This design was run with a modified .lib file in place of the original IHP SG13G2 PDK's. Gate delays, capacitances and power were changed (see the excerpt below), so these are not the results of the original IHP SG13G2. The PDK's .lef, .gds and wire RC files are unchanged.

**src/rtl/reg_bank_pkg.sv**
```systemverilog
// Shared constants and types for the arbitrated register bank.
// Requester encoding doubles as the round-robin pointer value.
package reg_bank_pkg;

  localparam int ADDR_W   = 2;
  localparam int DATA_W   = 4;
  localparam int NUM_REGS = 4;
  localparam int CNT_W    = 8;

  typedef enum logic {
    REQ_A = 1'b0,
    REQ_B = 1'b1
  } requester_t;

endpackage

```
**src/rtl/rr_arbiter_2.sv**
```systemverilog
// Two-way round-robin arbiter with a one-bit priority pointer.
// The pointer records the last granted requester; a tie goes to the other.
module rr_arbiter_2
  import reg_bank_pkg::*;
(
  input  logic       i_clk,
  input  logic       i_rst,
  input  logic [1:0] i_req,
  output logic [1:0] o_gnt,
  output logic       o_last
);

  requester_t last_q;
  requester_t last_d;

  // Grant decode; nothing is granted while reset is held.
  always_comb begin
    o_gnt  = 2'b00;
    last_d = last_q;
    if (!i_rst) begin
      if (i_req[0] && (!i_req[1] || last_q == REQ_B)) begin
        o_gnt  = 2'b01;
        last_d = REQ_A;
      end else if (i_req[1]) begin
        o_gnt  = 2'b10;
        last_d = REQ_B;
      end
    end
  end

  // Pointer flop; resets to B so A wins the first tie.
  always_ff @(posedge i_clk or posedge i_rst) begin
    if (i_rst) begin
      last_q <= REQ_B;
    end else begin
      last_q <= last_d;
    end
  end

  assign o_last = (last_q == REQ_B);

endmodule

```
**src/rtl/reg_bank_arbiter.sv**
```systemverilog
// Four-entry register bank shared by two write requesters.
// Writes land one edge after the handshake; reads are a plain mux.
module reg_bank_arbiter
  import reg_bank_pkg::*;
(
  input  logic              i_clk,
  input  logic              i_rst,
  input  logic              i_a_valid,
  input  logic [ADDR_W-1:0] i_a_addr,
  input  logic [DATA_W-1:0] i_a_data,
  output logic              o_a_ready,
  input  logic              i_b_valid,
  input  logic [ADDR_W-1:0] i_b_addr,
  input  logic [DATA_W-1:0] i_b_data,
  output logic              o_b_ready,
  input  logic [ADDR_W-1:0] i_rd_addr,
  output logic [DATA_W-1:0] o_rd_data,
  output logic [CNT_W-1:0]  o_wr_count,
  output logic              o_last_grant
);

  logic [1:0]        gnt;
  logic              wr_en;
  logic [ADDR_W-1:0] wr_addr;
  logic [DATA_W-1:0] wr_data;
  logic [DATA_W-1:0] regs [NUM_REGS];
  logic [CNT_W-1:0]  cnt_q;

  rr_arbiter_2 u_arb (
    .i_clk  (i_clk),
    .i_rst  (i_rst),
    .i_req  ({i_b_valid, i_a_valid}),
    .o_gnt  (gnt),
    .o_last (o_last_grant)
  );

  assign o_a_ready = gnt[0];
  assign o_b_ready = gnt[1];
  assign wr_en     = |gnt;
  assign wr_addr   = gnt[1] ? i_b_addr : i_a_addr;
  assign wr_data   = gnt[1] ? i_b_data : i_a_data;

  // Bank storage: only the granted address is updated.
  always_ff @(posedge i_clk or posedge i_rst) begin
    if (i_rst) begin
      for (int i = 0; i < NUM_REGS; i++) begin
        regs[i] <= '0;
      end
    end else if (wr_en) begin
      regs[wr_addr] <= wr_data;
    end
  end

  // Completed-write counter, saturating at all ones.
  always_ff @(posedge i_clk or posedge i_rst) begin
    if (i_rst) begin
      cnt_q <= '0;
    end else if (wr_en && cnt_q != '1) begin
      cnt_q <= cnt_q + CNT_W'(1);
    end
  end

  assign o_rd_data  = regs[i_rd_addr];
  assign o_wr_count = cnt_q;

endmodule

```
**config.mk**
```make
export PLATFORM = ihp-sg13g2
export DESIGN_NAME = reg_bank_arbiter
export DESIGN_NICKNAME = d
export VERILOG_FILES = /design/src/rtl/reg_bank_pkg.sv /design/src/rtl/rr_arbiter_2.sv /design/src/rtl/reg_bank_arbiter.sv
export SDC_FILE = /design/constraint.sdc
export NUM_CORES = 1
export LEC_CHECK = 0
export ABC_CLOCK_PERIOD_IN_PS = 2400
export BUFFER_PORTS_ARGS = -buffer_cell sg13g2_buf_2
export CORE_ASPECT_RATIO = 0.9
export CORE_MARGIN = 25
export CORE_UTILIZATION = 25
export DETAILED_ROUTE_END_ITERATION = 7
export LIB_FILES = /design/modified/sg13g2_stdcell_typ_1p20V_25C.lib
export PLACE_DENSITY = 0.4
export SKIP_LAST_GASP = 1
export SLEW_MARGIN = 40
export SYNTH_ARGS = -nofsm -noshare
export SYNTH_HDL_FRONTEND = slang
export SYNTH_HIERARCHICAL = 1
export SYNTH_SLANG_ARGS = --single-unit
```
**constraint.sdc**
```tcl
create_clock -name i_clk -period 2.4 [get_ports i_clk]
set_input_delay 0.24 -clock i_clk [delete_from_list [all_inputs] [get_ports i_clk]]
set_output_delay 0.24 -clock i_clk [all_outputs]
set_load 0.05 [all_outputs]
```
**ihp-sg13g2_excerpts/config.mk**
```make
# From ihp-sg13g2/config.mk (excerpt)
# A value set with ?= is a default, which the design's own settings replace.
export DONT_USE_CELLS += \
sg13g2_lgcp_1 \
sg13g2_sighold \
sg13g2_slgcp_1 \
sg13g2_dfrbp_2
export IO_PLACER_V ?= Metal2
export IO_PLACER_H ?= Metal3
export CORE_MARGIN ?= 17.5
export PLACE_DENSITY ?= 0.65
export MIN_ROUTING_LAYER    ?= Metal2
export MAX_ROUTING_LAYER    ?= Metal5
```
**ihp-sg13g2_excerpts/tech.lef**
```lef
# From ihp-sg13g2/lef/sg13g2_tech.lef (excerpt)
LAYER Metal1
  TYPE ROUTING ;
  DIRECTION HORIZONTAL ;
  PITCH 0.42 ;
  WIDTH 0.16 ;
END Metal1
LAYER Metal2
  TYPE ROUTING ;
  DIRECTION VERTICAL ;
  PITCH 0.48 ;
  WIDTH 0.20 ;
END Metal2
LAYER Metal3
  TYPE ROUTING ;
  DIRECTION HORIZONTAL ;
  PITCH 0.42 ;
  WIDTH 0.20 ;
END Metal3
LAYER Metal4
  TYPE ROUTING ;
  DIRECTION VERTICAL ;
  PITCH 0.48 ;
  WIDTH 0.20 ;
END Metal4
LAYER Metal5
  TYPE ROUTING ;
  DIRECTION HORIZONTAL ;
  PITCH 0.42 ;
  WIDTH 0.20 ;
END Metal5
# From ihp-sg13g2/lef/sg13g2_stdcell.lef (excerpt)
SITE CoreSite
  CLASS CORE ;
  SIZE 0.48 BY 3.78 ;
END CoreSite
```
**ihp-sg13g2_excerpts/setRC.tcl**
```tcl
# From ihp-sg13g2/setRC.tcl (excerpt)
# kohm/um and pF/um, for estimates until the routed wires are extracted.
set_layer_rc -layer Metal2 -resistance 2.53519E-03 -capacitance 1.69121E-04
set_layer_rc -layer Metal3 -resistance 1.54329E-03 -capacitance 1.82832E-04
set_layer_rc -layer Metal4 -resistance 6.31424E-04 -capacitance 1.66454E-04
set_layer_rc -layer Metal5 -resistance 6.84051E-04 -capacitance 8.57431E-05
set_wire_rc -signal -resistance 2.07259E-03 -capacitance 1.73072E-04
set_wire_rc -clock -resistance 2.48603E-03 -capacitance 1.44812E-04
```
**ihp-sg13g2_excerpts/modified/cells.lib**
```liberty
/* modified .lib: these are not the original PDK's values */
/* An excerpt, not the whole library; the values are the modified ones that the flow read. It holds,
   for a selection of cell families, the type with the most total area after synthesis (run 1). Some
   cells of the worst setup path after layout (run 1) are included. Some of that path's arcs have
   their delay table, with only the index points near the path's slews and loads. Where several
   tables fit an arc's edges, the slowest sets its delay; tables that set no delay on this path are
   left out. Further tables are examples, with their first few index points only. Other cells,
   attributes and tables are omitted. */
/* /design/modified/sg13g2_stdcell_typ_1p20V_25C.lib (modified) */
library (sg13g2_stdcell_typ_1p20V_25C) {
  delay_model : table_lookup;
  capacitive_load_unit (1,pf);
  leakage_power_unit : "1pW";
  time_unit : "1ns";
  voltage_unit : "1V";
  nom_voltage : 1.2;
  power_lut_template (POWER_7x7ds1) {
    variable_1 : input_transition_time;
    variable_2 : total_output_net_capacitance;
  }
  lu_table_template (TIMING_DELAY_7x7ds1) {
    variable_1 : input_net_transition;
    variable_2 : total_output_net_capacitance;
  }
  power_lut_template (passive_POWER_7x1ds1) {
    variable_1 : input_transition_time;
  }
  cell (sg13g2_a21oi_1) {
    area : 9.072;
    cell_leakage_power : 156.833;
    pin (Y) {
      direction : "output";
      function : "!((A1*A2)+B1)";
      timing () {
        related_pin : "A1";
        timing_sense : negative_unate;
        timing_type : combinational;
        cell_fall (TIMING_DELAY_7x7ds1) {
          index_1 ("0.0186, 0.0966, 0.174");
          index_2 ("0.0234, 0.039");
          values ( \
            "0.103393, 0.152693", \
            "0.135741, 0.185486", \
            "0.164192, 0.216704" \
          );
        }
      }
    }
    pin (A1) {
      direction : "input";
      capacitance : 0.0022303;
      rise_capacitance : 0.00220958;
      fall_capacitance : 0.00225102;
    }
    pin (A2) {
      direction : "input";
      capacitance : 0.00225662;
      rise_capacitance : 0.00229091;
      fall_capacitance : 0.00222234;
    }
    pin (B1) {
      direction : "input";
      capacitance : 0.00212993;
      rise_capacitance : 0.00218211;
      fall_capacitance : 0.00207776;
    }
  }
  cell (sg13g2_and2_1) {
    area : 9.072;
    cell_leakage_power : 155.499;
    pin (X) {
      direction : "output";
      function : "(A*B)";
      timing () {
        related_pin : "A";
        timing_sense : positive_unate;
        timing_type : combinational;
        cell_rise (TIMING_DELAY_7x7ds1) {
          index_1 ("0.0186, 0.0966, 0.174");
          index_2 ("0.001, 0.0234");
          values ( \
            "0.0450823, 0.0918558", \
            "0.0669713, 0.114407", \
            "0.0813355, 0.129333" \
          );
        }
      }
    }
    pin (A) {
      direction : "input";
      capacitance : 0.00261884;
      rise_capacitance : 0.0026207;
      fall_capacitance : 0.00261696;
    }
    pin (B) {
      direction : "input";
      capacitance : 0.0026122;
      rise_capacitance : 0.00266718;
      fall_capacitance : 0.00255722;
    }
  }
  cell (sg13g2_buf_1) {
    area : 7.2576;
    pin (X) {
      direction : "output";
      function : "A";
      timing () {
        related_pin : "A";
        timing_sense : positive_unate;
        timing_type : combinational;
        cell_fall (TIMING_DELAY_7x7ds1) {
          index_1 ("0.0966, 0.174, 0.3294");
          index_2 ("0.0234, 0.039");
          values ( \
            "0.109445, 0.136355", \
            "0.125867, 0.152862", \
            "0.149834, 0.176755" \
          );
        }
      }
    }
    pin (A) {
      direction : "input";
      capacitance : 0.00199178;
      rise_capacitance : 0.0020176;
      fall_capacitance : 0.00196596;
    }
  }
  cell (sg13g2_buf_16) {
    area : 45.36;
    cell_leakage_power : 1704.03;
    pin (X) {
      direction : "output";
      function : "A";
    }
    pin (A) {
      direction : "input";
      capacitance : 0.0150039;
      rise_capacitance : 0.0152555;
      fall_capacitance : 0.0147523;
    }
  }
  cell (sg13g2_dfrbpq_1) {
    area : 48.9888;
    cell_leakage_power : 505.411;
    pin (Q) {
      direction : "output";
      function : "IQ";
      timing () {
        related_pin : "CLK";
        timing_sense : non_unate;
        timing_type : rising_edge;
        cell_fall (TIMING_DELAY_7x7ds1) {
          index_1 ("0.0186, 0.0966");
          index_2 ("0.001, 0.0234");
          values ( \
            "0.140399, 0.190297", \
            "0.174624, 0.224636" \
          );
        }
      }
    }
    pin (CLK) {
      direction : "input";
      capacitance : 0.0026035;
      rise_capacitance : 0.00279119;
      fall_capacitance : 0.00238453;
      internal_power () {
        rise_power (passive_POWER_7x1ds1) {
          index_1 ("0.0186, 0.0966, 0.174");
          values ( \
            "0.0086165, 0.00831519, 0.00833578" \
          );
        }
      }
    }
    pin (D) {
      direction : "input";
      capacitance : 0.00133444;
      rise_capacitance : 0.00132496;
      fall_capacitance : 0.00134394;
    }
    pin (RESET_B) {
      direction : "input";
      capacitance : 0.00478146;
      rise_capacitance : 0.00479079;
      fall_capacitance : 0.00477368;
    }
    ff (IQ,IQN) {
      clear : "RESET_B'";
      clocked_on : "CLK";
      next_state : "D";
    }
  }
  cell (sg13g2_inv_1) {
    area : 5.4432;
    cell_leakage_power : 53.5527;
    pin (Y) {
      direction : "output";
      function : "!(A)";
    }
    pin (A) {
      direction : "input";
      capacitance : 0.00289612;
      rise_capacitance : 0.00294839;
      fall_capacitance : 0.00284387;
    }
  }
  cell (sg13g2_inv_2) {
    area : 7.2576;
    pin (Y) {
      direction : "output";
      function : "!(A)";
      timing () {
        related_pin : "A";
        timing_sense : negative_unate;
        timing_type : combinational;
        cell_rise (TIMING_DELAY_7x7ds1) {
          index_1 ("0.0186, 0.0966, 0.174");
          index_2 ("0.001, 0.0468, 0.078");
          values ( \
            "0.0144843, 0.0682847, 0.103315", \
            "0.0272674, 0.10264, 0.139075", \
            "0.0334745, 0.129685, 0.170492" \
          );
        }
      }
    }
    pin (A) {
      direction : "input";
      capacitance : 0.00573163;
      rise_capacitance : 0.00583416;
      fall_capacitance : 0.00562908;
    }
  }
  cell (sg13g2_mux2_1) {
    area : 18.144;
    cell_leakage_power : 317.777;
    pin (X) {
      direction : "output";
      function : "(!S*A0)+(S*A1)";
      timing () {
        related_pin : "S";
        timing_sense : negative_unate;
        timing_type : combinational;
        when : "(A0 * !A1)";
        cell_fall (TIMING_DELAY_7x7ds1) {
          index_1 ("0.174, 0.3294, 0.6408");
          index_2 ("0.001, 0.0234, 0.039");
          values ( \
            "0.127556, 0.171041, 0.195064", \
            "0.147696, 0.191244, 0.2152", \
            "0.177155, 0.220719, 0.244738" \
          );
        }
      }
      internal_power () {
        related_pin : "S";
        rise_power (POWER_7x7ds1) {
          index_1 ("0.0186, 0.0966");
          index_2 ("0.001, 0.0234");
          values ( \
            "0.00707988, 0.00737675", \
            "0.00700864, 0.00729045" \
          );
        }
      }
    }
    pin (A0) {
      direction : "input";
      capacitance : 0.00272494;
      rise_capacitance : 0.00276655;
      fall_capacitance : 0.00268332;
    }
    pin (A1) {
      direction : "input";
      capacitance : 0.00282692;
      rise_capacitance : 0.00286836;
      fall_capacitance : 0.00278547;
    }
    pin (S) {
      direction : "input";
      capacitance : 0.0049493;
      rise_capacitance : 0.00499466;
      fall_capacitance : 0.00490395;
    }
  }
  cell (sg13g2_nand2b_1) {
    area : 9.072;
    cell_leakage_power : 133.763;
    pin (Y) {
      direction : "output";
      function : "!(!A_N*B)";
      timing () {
        related_pin : "A_N";
        timing_sense : positive_unate;
        timing_type : combinational;
        cell_rise (TIMING_DELAY_7x7ds1) {
          index_1 ("0.0186, 0.0966");
          index_2 ("0.001, 0.0234, 0.039");
          values ( \
            "0.0406301, 0.0916991, 0.125646", \
            "0.0666441, 0.118158, 0.152251" \
          );
        }
      }
      internal_power () {
        related_pin : "B";
        rise_power (POWER_7x7ds1) {
          index_1 ("0.0186, 0.0966, 0.174");
          index_2 ("0.001, 0.0234");
          values ( \
            "0.00162966, 0.0017518", \
            "0.00151426, 0.00164658", \
            "0.00161827, 0.00159846" \
          );
        }
      }
    }
    pin (A_N) {
      direction : "input";
      capacitance : 0.0017489;
      rise_capacitance : 0.00177224;
      fall_capacitance : 0.00172556;
    }
    pin (B) {
      direction : "input";
      capacitance : 0.00235979;
      rise_capacitance : 0.00245209;
      fall_capacitance : 0.00226749;
    }
  }
  cell (sg13g2_nor2_1) {
    area : 7.2576;
    cell_leakage_power : 94.5328;
    pin (Y) {
      direction : "output";
      function : "!(A+B)";
      timing () {
        related_pin : "A";
        timing_sense : negative_unate;
        timing_type : combinational;
        cell_rise (TIMING_DELAY_7x7ds1) {
          index_1 ("0.0186, 0.0966");
          index_2 ("0.001, 0.0234, 0.039");
          values ( \
            "0.0360752, 0.148709, 0.225919", \
            "0.0564251, 0.175474, 0.252944" \
          );
        }
      }
    }
    pin (A) {
      direction : "input";
      capacitance : 0.0022197;
      rise_capacitance : 0.00219889;
      fall_capacitance : 0.0022405;
    }
    pin (B) {
      direction : "input";
      capacitance : 0.00213091;
      rise_capacitance : 0.00218472;
      fall_capacitance : 0.0020771;
    }
  }
  cell (sg13g2_o21ai_1) {
    area : 9.072;
    cell_leakage_power : 122.841;
    pin (Y) {
      direction : "output";
      function : "!((A1+A2)*B1)";
      timing () {
        related_pin : "A2";
        timing_sense : negative_unate;
        timing_type : combinational;
        cell_rise (TIMING_DELAY_7x7ds1) {
          index_1 ("0.0186, 0.0966, 0.174");
          index_2 ("0.0234, 0.039, 0.0648, 0.108");
          values ( \
            "0.153618, 0.229853, 0.355787, 0.56605", \
            "0.178914, 0.255398, 0.381416, 0.592164", \
            "0.203624, 0.280419, 0.406465, 0.617208" \
          );
        }
      }
    }
    pin (A1) {
      direction : "input";
      capacitance : 0.00276467;
      rise_capacitance : 0.00284063;
      fall_capacitance : 0.00268871;
    }
    pin (A2) {
      direction : "input";
      capacitance : 0.00273929;
      rise_capacitance : 0.00289258;
      fall_capacitance : 0.002586;
    }
    pin (B1) {
      direction : "input";
      capacitance : 0.0026319;
      rise_capacitance : 0.00270569;
      fall_capacitance : 0.0025581;
    }
  }
  cell (sg13g2_or2_2) {
    area : 10.8864;
    cell_leakage_power : 178.206;
    pin (X) {
      direction : "output";
      function : "(A+B)";
      timing () {
        related_pin : "A";
        timing_sense : positive_unate;
        timing_type : combinational;
        cell_fall (TIMING_DELAY_7x7ds1) {
          index_1 ("0.0186, 0.0966");
          index_2 ("0.001, 0.0468");
          values ( \
            "0.0880154, 0.145283", \
            "0.110394, 0.168043" \
          );
        }
      }
    }
    pin (A) {
      direction : "input";
      capacitance : 0.00189119;
      rise_capacitance : 0.00188216;
      fall_capacitance : 0.00190022;
    }
    pin (B) {
      direction : "input";
      capacitance : 0.0017584;
      rise_capacitance : 0.00179874;
      fall_capacitance : 0.00171804;
    }
  }
}
```
Results with the modified .lib:
**Use of the excerpt's cells after synthesis (run 1)**

Cells by type:

| cell type | count | area (um^2) |
|---|---|---|
| dfrbpq_1 | 25 | 1224.7 |
| mux2_1 | 19 | 344.7 |
| nand2b_1 | 6 | 54.4 |
| a21oi_1 | 5 | 45.4 |
| buf_16 | 1 | 45.4 |
| o21ai_1 | 5 | 45.4 |
| inv_1 | 6 | 32.7 |
| nor2_1 | 4 | 29.0 |
| and2_1 | 3 | 27.2 |
| or2_2 | 2 | 21.8 |
| buf_1 | 2 | 14.5 |
| inv_2 | 1 | 7.3 |
| other types (14) | 28 | 451.7 |
| total | 107 | 2344.1 |

**Cell delays on the worst setup path of the routed design (run 1)**

With extracted wires. A load is pins plus wire; the timer also models wire resistance, so a delay can differ from the table's value at that load.

- Path type: register to register
- Clock arrival at the launching flip-flop: 0.1423 ns

Arcs:

| cell type | pins | edges | wire delay to the input (ns) | input slew (ns) | fanout | load capacitance (pF) | cell delay (ns) |
|---|---|---|---|---|---|---|---|
| dfrbpq_1 | CLK to Q | rise to fall | 0.0000 | 0.0352 | 2 | 0.0099 | 0.1674 |
| inv_2 | A to Y | fall to rise | 0.0001 | 0.0354 | 3 | 0.0117 | 0.0309 |
| a21oi_1 | A1 to Y | rise to fall | 0.0001 | 0.0267 | 7 | 0.0322 | 0.1343 |
| buf_1 | A to X | fall to fall | 0.0006 | 0.1508 | 8 | 0.0336 | 0.1384 |
| or2_2 | A to X | fall to fall | 0.0002 | 0.0849 | 1 | 0.0030 | 0.1095 |
| o21ai_1 | A2 to Y | fall to rise | 0.0000 | 0.0244 | 4 | 0.0402 | 0.2369 |
| mux2_1 | S to X | rise to fall | 0.0014 | 0.2950 | 1 | 0.0051 | 0.1512 |

- Data arrival time: 1.1132 ns
- Required time: 2.4425 ns
- Setup slack: 1.3293 ns

Results with the modified .lib:
==> reports/metrics.yaml, run 1 <==
critical_path:
  worstPathCellList: "inv_2 -> a21oi_1 -> buf_1 -> or2_2 -> o21ai_1 -> mux2_1"
  endpoint_kind: "flop"
  max_stage_delay_ns: 0.24
  start_kind: "flop"
  path_delay_family: "compound AO/OA/AOI/OAI gates"
  required_ns: 2.44
  crit_path_top_delay_cell: "o21ai_1"
  crit_fanout: 8
  critPathKind: "flop to flop"
  cp.arrival_ns: 1.11
  critPathBufInv: 2
cts:
  clock-sinks: 25
  cts_made_buffers: 5
  clockBufferDepth: 2
  htree_num_levels: 2
  ctsResizeCount: 0
  insertion_delay_ns: 0.14
  cts-root-buf: "buf_4"
  tritoncts: "built"
  path_clk_slew_ns: 0.04
  cts_setup_buffers: 0
  holdBufCountCts: 0
min_path:
  hold_path.class: "flop to flop"
logic_synthesis:
  synth_cell_types: 26
  syn_inst: 107
  yosysSeqAreaShare: 0.522
  syn_avg_cell_area_um2: 21.9
  ys_ff_latch: 25
  synth_area_leaders: "dfrbpq_1, mux2_1, mux4_1, mux2_2, nand2b_1"
  yosysWarnings: 4
  synth_top_area_cell: "dfrbpq_1"
  yosysTopAreaCellShare: 0.522
  synth_area_mm2: 0.00234
  syn-num-nets: 125
sta:
  final-hold-violation-count: 0
  period_share: 0.446
  slew_headroom: 0.882
  finalCriticalPeriod_ns: 1.07
  worst_slew_pin_slew_ns: 0.295
  setup_viol: 0
  slew_violations: 0
  max_freq_mhz: 934
  drv_fanout: 0
  finClkSkew_ns: 0.00260
  grt_setup_unrepaired: "no"
  tns_ns: 0
floorplanning:
  nWellTaps: 0
  ioPinCount: 33
  die_h_um: 142
  core_area_mm2: 0.00881
  start_util: 0.266
  die_x_um: 152
  dieArea_mm2: 0.0216
  rows: 23
global_route:
  overflow: 0
  grt_max_degree: 9
  grt_pass1_wl_um: 6990
  grt_pass1_vias: 1023
  track_usage: 0.0304
  antenna_found_initial: 0
placement:
  hpwl_um: 3710
  dp_cells: 140
  gp_congestion: 0.522
  portBuffers: 32
power:
  peakVddDrop_mv: 2.75
  power.density_mw_per_mm2: 433
  leakage_nw: 371
finish:
  layoutNonFillerInstCount: 148
  area_growth_pct: 14.9
  n_antenna_cell: 0
  num-fill-cells: 588
  fin_nets: 165
  drive_gt1_frac: 0.311
  final_cell_mix: "buf_2, dfrbpq_1, mux2_1"
  final_common_cell: "buf_2"
detailed_routing:
  drc: 0
  first_pass_iters: 2
  drtIter0Drc: 30
  via_count: 895
  drtAntennaViolNets: 0
  wl_per_cell_um: 31.5
  drt-total-wl_um: 4670
  vias_per_cell: 6.05
flow_run:
  cap_viol_max_count: 0
run_status:
  status: "finished, final reports clean"
## report_power, final
group	switching, mW	internal [mW]	total (mW)
Sequential	0.0586	0.581	0.640
Combinational	0.234	0.133	0.368
Clock	0.0916	0.0669	0.159
Total	0.384	0.781	1.17
## synth_stat cells, drive strengths merged
cell / number
dfrbpq: 25
mux2: 23
inv: 7
nand2b: 6
a21oi: 5
o21ai: 5
mux4: 4
nand2: 4
nor2: 4
and2: 3
buf: 3
nand3: 3
nor2b: 3
a22oi: 2
nand3b: 2
nor4: 2
or2: 2
a21o: 1
and3: 1
and4: 1
or3: 1
## through the flow
stage	area [um^2]	setup slack, ns	power (mW)	util	hold WS [ns]
3_3_place_gp	2600	1.28	1.02	0.296	0.251
4_1_cts	2690	1.32	1.18	0.306	0.262
2_1_floorplan	2340	1.19	0.908	-	0.242
5_1_grt	2690	1.23	1.24	0.306	0.261
6_report	2690	1.33	1.17	0.306	0.258
3_5_place_dp	2600	1.17	1.02	0.296	0.252
## cell families (layout without fill, tap and decap cells)
| logic type | count (synthesis) | after routing | share of synthesized area |
|---|---|---|---|
| buffers and inverters | 10 | 51 | 0.0426 |
| multiplexers | 27 | 27 | 0.246 |
| AO/OA/AOI/OAI | 13 | 13 | 0.0534 |
| AND/OR/NAND/NOR | 32 | 32 | 0.135 |
| flip-flops | 25 | 25 | 0.522 |
## registers in the layout (all words and copies together), names as in the netlist
name	cells
regs	16
u_arb/o_last	1
o_wr_count	8
## cell type report
class                      instances  area (um^2)  share of cell area
clock buffer                       5         72.6              0.0270
clock inverter                     3         16.3             0.00606
inverter                           7         39.9              0.0148
multi-input combinational         72         1020               0.379
sequential                        25         1220               0.455
timing repair buffer              36          319               0.119
## metal layers
| metal | global-route usage | part of all wire | wire, um |
|---|---|---|---|
| Metal5 | 0 | 0 | 0 |
| Metal4 | 0 | 0.0079 | 37 |
| Metal2 | 0.0670 | 0.48 | 2250 |
| Metal3 | 0.0556 | 0.51 | 2380 |
## path summary, 6_finish.rpt
path                       slack, ns             to  cells past startpoint         start
min in group asynchronous       0.27   u_arb/o_last                      2         i_rst
max in group asynchronous       1.78  o_wr_count[3]                      3         i_rst
setup reg to reg                1.33       regs[11]                      6  u_arb/o_last
setup / recovery                1.33       regs[11]                      6  u_arb/o_last
hold reg to reg                 0.26        regs[7]                      1       regs[7]
hold / removal                  0.26        regs[7]                      1       regs[7]
Note: power is estimated with default switching activity, not from simulation.
==> run 2: changes to the inputs <==
--- a/config.mk
+++ b/config.mk
@@ -5,7 +5,8 @@
 export SDC_FILE = /design/constraint.sdc
 export NUM_CORES = 1
 export LEC_CHECK = 0
-export ABC_CLOCK_PERIOD_IN_PS = 2400
+export ABC_AREA = 1
+export ABC_CLOCK_PERIOD_IN_PS = 1100
 export BUFFER_PORTS_ARGS = -buffer_cell sg13g2_buf_2
 export CORE_ASPECT_RATIO = 0.9
 export CORE_MARGIN = 25
==> constraint.sdc (replaced) <==
create_clock -name i_clk -period 1.1 [get_ports i_clk]
set_input_delay 0.11 -clock i_clk [delete_from_list [all_inputs] [get_ports i_clk]]
set_output_delay 0.11 -clock i_clk [all_outputs]
set_load 0.05 [all_outputs]
Results with the modified .lib:
==> reports/metrics.yaml, run 2 <==
sta:
  drv_fanout: 0
  slew_violations: 0
  setup_viol: 0
  finClkSkew_ns: 0.00592
  worst_slew_pin_slew_ns: 0.174
  max_freq_mhz: 1090
  finalCriticalPeriod_ns: 0.914
  tns_ns: 0
  fin_ws_ns: 0.186
  grt_setup_unrepaired: "no"
  slew_headroom: 0.931
  period_share: 0.831
  final-hold-violation-count: 0
finish:
  final_util: 0.302
  drive_gt1_frac: 0.210
  num-fill-cells: 650
  largest_reg_flops: 16
  max_flop_register: "regs"
  n_antenna_cell: 0
  final_cell_mix: "nand2_1, o21ai_1, buf_2"
  final_area_mm2: 0.00280
  fin_nets: 227
  area_growth_pct: 17.8
  final_common_cell: "nand2_1"
logic_synthesis:
  synthFlopType: "dfrbpq_1"
  syn_inst: 163
  synth_xor_area_frac: 0.0122
  syn-num-nets: 181
  synth.mux.area_fraction: 0.00763
  syn_avg_cell_area_um2: 14.6
  yosysTopAreaCellShare: 0.515
  yosysSeqAreaShare: 0.515
  synth_cell_types: 20
  ys_ff_latch: 25
  synth_top_area_cell: "dfrbpq_1"
  synth_comb_area_leader: "simple AND/OR/NAND/NOR gates"
  yosysMostFrequentCell: "nand2_1"
  synth_common_cells: "nand2_1, o21ai_1, dfrbpq_1"
  synth_area_leaders: "dfrbpq_1, o21ai_1, nand2_1, nand3_1, inv_1"
  synthSimpleGateAreaFrac: 0.263
  synth_area_mm2: 0.00238
  synth_compound_area_frac: 0.149
  yosysWarnings: 4
floorplanning:
  dieArea_mm2: 0.0218
  core_area_mm2: 0.00928
  die_h_um: 143
  start_util: 0.256
  nWellTaps: 0
  rows: 24
  die_x_um: 153
  ioPinCount: 33
critical_path:
  critPathBufInv: 0
  reg2reg_slack_ns: 0.19
  endpoint_kind: "flop"
  start_kind: "flop"
  rr_endpoint: "regs[5]"
  reg2regPathDepth: 6
  worstPathCellList: "nand2_2 -> a21oi_1 -> mux2_1 -> nor2_1 -> nand2_1 -> o21ai_1"
  r2r_start: "u_arb/o_last"
  crit_fanout: 8
  critPathKind: "flop to flop"
  max_stage_delay_ns: 0.18
  required_ns: 1.13
  path_depth: 6
  path_delay_family: "simple AND/OR/NAND/NOR gates"
  cp.arrival_ns: 0.94
  crit_path_top_delay_cell: "dfrbpq_1"
detailed_routing:
  drc: 0
  vias_per_cell: 5.61
  first_pass_iters: 4
  drtAntennaViolNets: 0
  drtIter0Drc: 57
  wl_per_cell_um: 24.4
  via_count: 1178
  drt-total-wl_um: 5130
cts:
  clockBufferDepth: 2
  path_clk_slew_ns: 0.04
  cts_made_buffers: 5
  holdBufCountCts: 0
  insertion_delay_ns: 0.15
  cts-root-buf: "buf_4"
  tritoncts: "built"
  clock-sinks: 25
  htree_num_levels: 2
  ctsResizeCount: 0
  cts_setup_buffers: 0
min_path:
  worstHoldStart: "i_a_valid"
  min_to: "u_arb/o_last"
  hold_path.class: "primary input to flop"
  holdPathStages: 3
run_status:
  status: "finished, final reports clean"
global_route:
  antenna_found_initial: 0
  grt_pass1_wl_um: 8020
  track_usage: 0.0342
  grt_max_degree: 9
  overflow: 0
  grt_pass1_vias: 1227
power:
  leakage_nw: 384
  peakVddDrop_mv: 4.62
  power.density_mw_per_mm2: 805
placement:
  placed_area_mm2: 0.00271
  portBuffers: 32
  pre_cts_slack_ns: 0.185
  hpwl_um: 4140
  gp_congestion: 0.487
flow_run:
  cap_viol_max_count: 0
## run 2: cell count changes after synthesis, moves of 4 or more
cell,change
inv_1,+10
mux2_1,-18
mux2_2,-4
mux4_1,-4
nand2_1,+38
nand2_2,+4
nand3_1,+7
o21ai_1,+29
## run 2: final cells by class
class,instances,area [um^2],area share
flip-flops and latches,25,1220,0.437
multi-input cells,118,1030,0.367
repair buffers,41,356,0.127
inverters,18,105,0.0376
clock buffers,5,72.6,0.0259
clock inverters,3,16.3,0.00583
## run 2: cells by family (layout without fill, tap and decap cells)
logic type | count (synthesis) | after routing
muxes | 1 | 1
DFF | 25 | 25
xor gates and xnor gates | 2 | 2
AOI/OAI and AO/OA | 39 | 39
and+or+nand+nor | 76 | 76
buffers and inverters | 20 | 67
## run 2: worst max-delay path by stage
stage / start / endpoint / slack, ns
final: u_arb/o_last / regs[5] / 0.19
after global routing: u_arb/o_last / regs[6] / 0.05
after CTS: u_arb/o_last / regs[5] / 0.17
after detailed placement: i_rst / regs[5] / 0.19
after global placement: i_rst / regs[5] / 0.19
after floorplan: u_arb/o_last / regs[11] / 0.06
## run 2: report_power, final
group          total (mW)  switching [mW]  internal (mW)
clock               0.341           0.195          0.146
sequential           1.31          0.0902           1.22
combinational       0.608           0.414          0.194
## run 2: worst min-delay path, cell delays in order
cell and delay [ns]:
buf_2 0.05, nand3_1 0.04, nand2_1 0.04
## run 2: routing by layer
layer   up-vias  routed length, um  GRT usage
Metal5        -                  0          0
Metal1      644                  -          -
Metal3        7               2010     0.0499
Metal2      527               3090     0.0928
Metal4        0                 26          0
## run 2: through the flow
step / hold slack, ns / power (mW) / instances
final: 0.116 / 2.26 / 210
after global routing: 0.110 / 2.42 / 210
after CTS: 0.103 / 2.29 / 210
after detailed placement: 0.234 / 1.94 / 202
after global placement: 0.231 / 1.92 / 202
after floorplan: 0.198 / 1.73 / 163
==> run 3: changes to the inputs <==
--- a/config.mk
+++ b/config.mk
@@ -5,8 +5,8 @@
 export SDC_FILE = /design/constraint.sdc
 export NUM_CORES = 1
 export LEC_CHECK = 0
-export ABC_AREA = 1
-export ABC_CLOCK_PERIOD_IN_PS = 1100
+export ABC_AREA = 0
+export ABC_CLOCK_PERIOD_IN_PS = 900
 export BUFFER_PORTS_ARGS = -buffer_cell sg13g2_buf_2
 export CORE_ASPECT_RATIO = 0.9
 export CORE_MARGIN = 25
==> constraint.sdc (replaced) <==
create_clock -name i_clk -period 0.9 [get_ports i_clk]
set_input_delay 0.09 -clock i_clk [delete_from_list [all_inputs] [get_ports i_clk]]
set_output_delay 0.09 -clock i_clk [all_outputs]
set_load 0.05 [all_outputs]
Results with the modified .lib:
==> reports/metrics.yaml, run 3 (synthesized netlist as in run 1, its figures left out) <==
detailed_routing:
  vias_per_cell: 5.79
  drtIter0Drc: 52
  metal4WireLength_um: 17
  first_pass_iters: 4
  wl_per_cell_um: 29.6
  via_count: 886
  metal2_length_um: 2310
  drt-total-wl_um: 4530
  routed-wl-metal3_um: 2210
  drtAntennaViolNets: 0
  drc: 0
critical_path:
  endpoint_kind: "flop"
  reg2regPathDepth: 6
  critPathKind: "flop to flop"
  r2r_start: "u_arb/o_last"
  crit_path_top_delay_cell: "dfrbpq_2"
  max_stage_delay_ns: 0.18
  required_ns: 0.94
  reg2reg_slack_ns: 0.10
  start_kind: "flop"
  critPathBufInv: 2
  rr_endpoint: "regs[4]"
  worstPathCellList: "inv_4 -> a21oi_2 -> buf_1 -> nand3b_1 -> o21ai_1 -> mux2_1"
  crit_fanout: 6
  cp.arrival_ns: 0.84
  path_delay_family: "compound AO/OA/AOI/OAI gates"
global_route:
  grt_pass1_wl_um: 7070
  overflow: 0
  grt_max_degree: 9
  grt_pass1_vias: 1055
  antenna_found_initial: 0
  track_usage: 0.0305
power:
  p_total_mw: 3.11
  power.density_mw_per_mm2: 1130
  leakage_nw: 366
  peakVddDrop_mv: 4.13
min_path:
  hold_path.class: "primary input to asynchronous set/reset pin"
finish:
  final_cell_mix: "buf_2, dfrbpq_1, mux2_1"
  num-fill-cells: 593
  n_antenna_cell: 0
  final_util: 0.312
  final_common_cell: "buf_2"
  area_growth_pct: 17.0
  fin_nets: 170
  max_flop_register: "regs"
  drive_gt1_frac: 0.327
  largest_reg_flops: 16
floorplanning:
  die_h_um: 142
  ioPinCount: 33
  dieArea_mm2: 0.0216
  start_util: 0.266
  rows: 23
  die_x_um: 152
  core_area_mm2: 0.00881
  nWellTaps: 0
placement:
  portBuffers: 32
  gp_congestion: 0.506
  hpwl_um: 3660
cts:
  insertion_delay_ns: 0.14
  cts_setup_buffers: 0
  tritoncts: "built"
  clock-sinks: 25
  holdBufCountCts: 0
  clockBufferDepth: 2
  cts_made_buffers: 5
  cts-root-buf: "buf_4"
  path_clk_slew_ns: 0.04
  htree_num_levels: 2
sta:
  finClkSkew_ns: 0.00138
  slew_violations: 0
  setup_viol: 0
  finalCriticalPeriod_ns: 0.799
  slew_headroom: 0.905
  final-hold-violation-count: 0
  grt_setup_unrepaired: "no"
  drv_fanout: 0
  max_freq_mhz: 1250
  worst_slew_pin_slew_ns: 0.239
  period_share: 0.887
run_status:
  status: "finished, final reports clean"
flow_run:
  cap_viol_max_count: 0
run 3: cell types whose count changed in the layout (fill, tap and decap cells not counted), moves of 4 or more:
cell     change
o21ai_1     -29
mux4_1       +4
mux2_2       +4
inv_1       -10
mux2_1      +18
nand2_2      -4
nand3_1      -7
nand2_1     -38
run 3: cell type report:
| class | count | area [um^2] | share of cell area |
|---|---|---|---|
| clock inverters | 3 | 16.3 | 0.00595 |
| inverters | 7 | 43.5 | 0.0159 |
| multi-input cells | 72 | 1030 | 0.374 |
| flip-flops and latches | 25 | 1230 | 0.447 |
| clock buffers | 5 | 72.6 | 0.0265 |
| repair buffers | 41 | 359 | 0.131 |
run 3: how the worst max path moves through the flow:
stage,startpoint,endpoint,slack (ns),cells after the start
final,u_arb/o_last,regs[4],0.10,6
after global routing,u_arb/o_last,regs[5],0.02,6
after CTS,u_arb/o_last,o_b_ready,0.04,4
after detailed placement,i_rst,regs[14],0.02,7
after global placement,i_rst,regs[12],0.03,7
after floorplan,u_arb/o_last,o_wr_count[6],-0.04,5
run 3: per-stage QoR:
stage / std cells / hold slack, ns / area, um^2 / setup TNS, ns / worst slack [ns]
6_report: 153 / 0.122 / 2740 / 0 / 0.101
5_1_grt: 153 / 0.120 / 2740 / 0 / 0.0162
4_1_cts: 153 / 0.118 / 2740 / 0 / 0.0390
3_5_place_dp: 145 / 0.252 / 2650 / 0 / 0.0185
3_3_place_gp: 145 / 0.251 / 2650 / 0 / 0.0342
2_1_floorplan: 107 / 0.204 / 2360 / -0.127 / -0.0403
run 3: layer usage:
metal	global-route usage	share of wire	up-vias
Metal1	-	-	499
Metal5	0	0	-
Metal2	0.0706	0.51	383
Metal3	0.0532	0.49	4
Metal4	0	0.0037	0
run 3: power by group:
part	internal (mW)	switching (mW)	total, mW
clock	0.178	0.233	0.411
sequential	1.55	0.163	1.71
combinational	0.365	0.621	0.986
run 3: what timing repair did:
| item | CTS | global route |
|---|---|---|
| gates resized for setup | 0 | 1 |
| endpoints found under the setup margin | 0 | 4 |
| hold endpoints to repair | 0 | 0 |
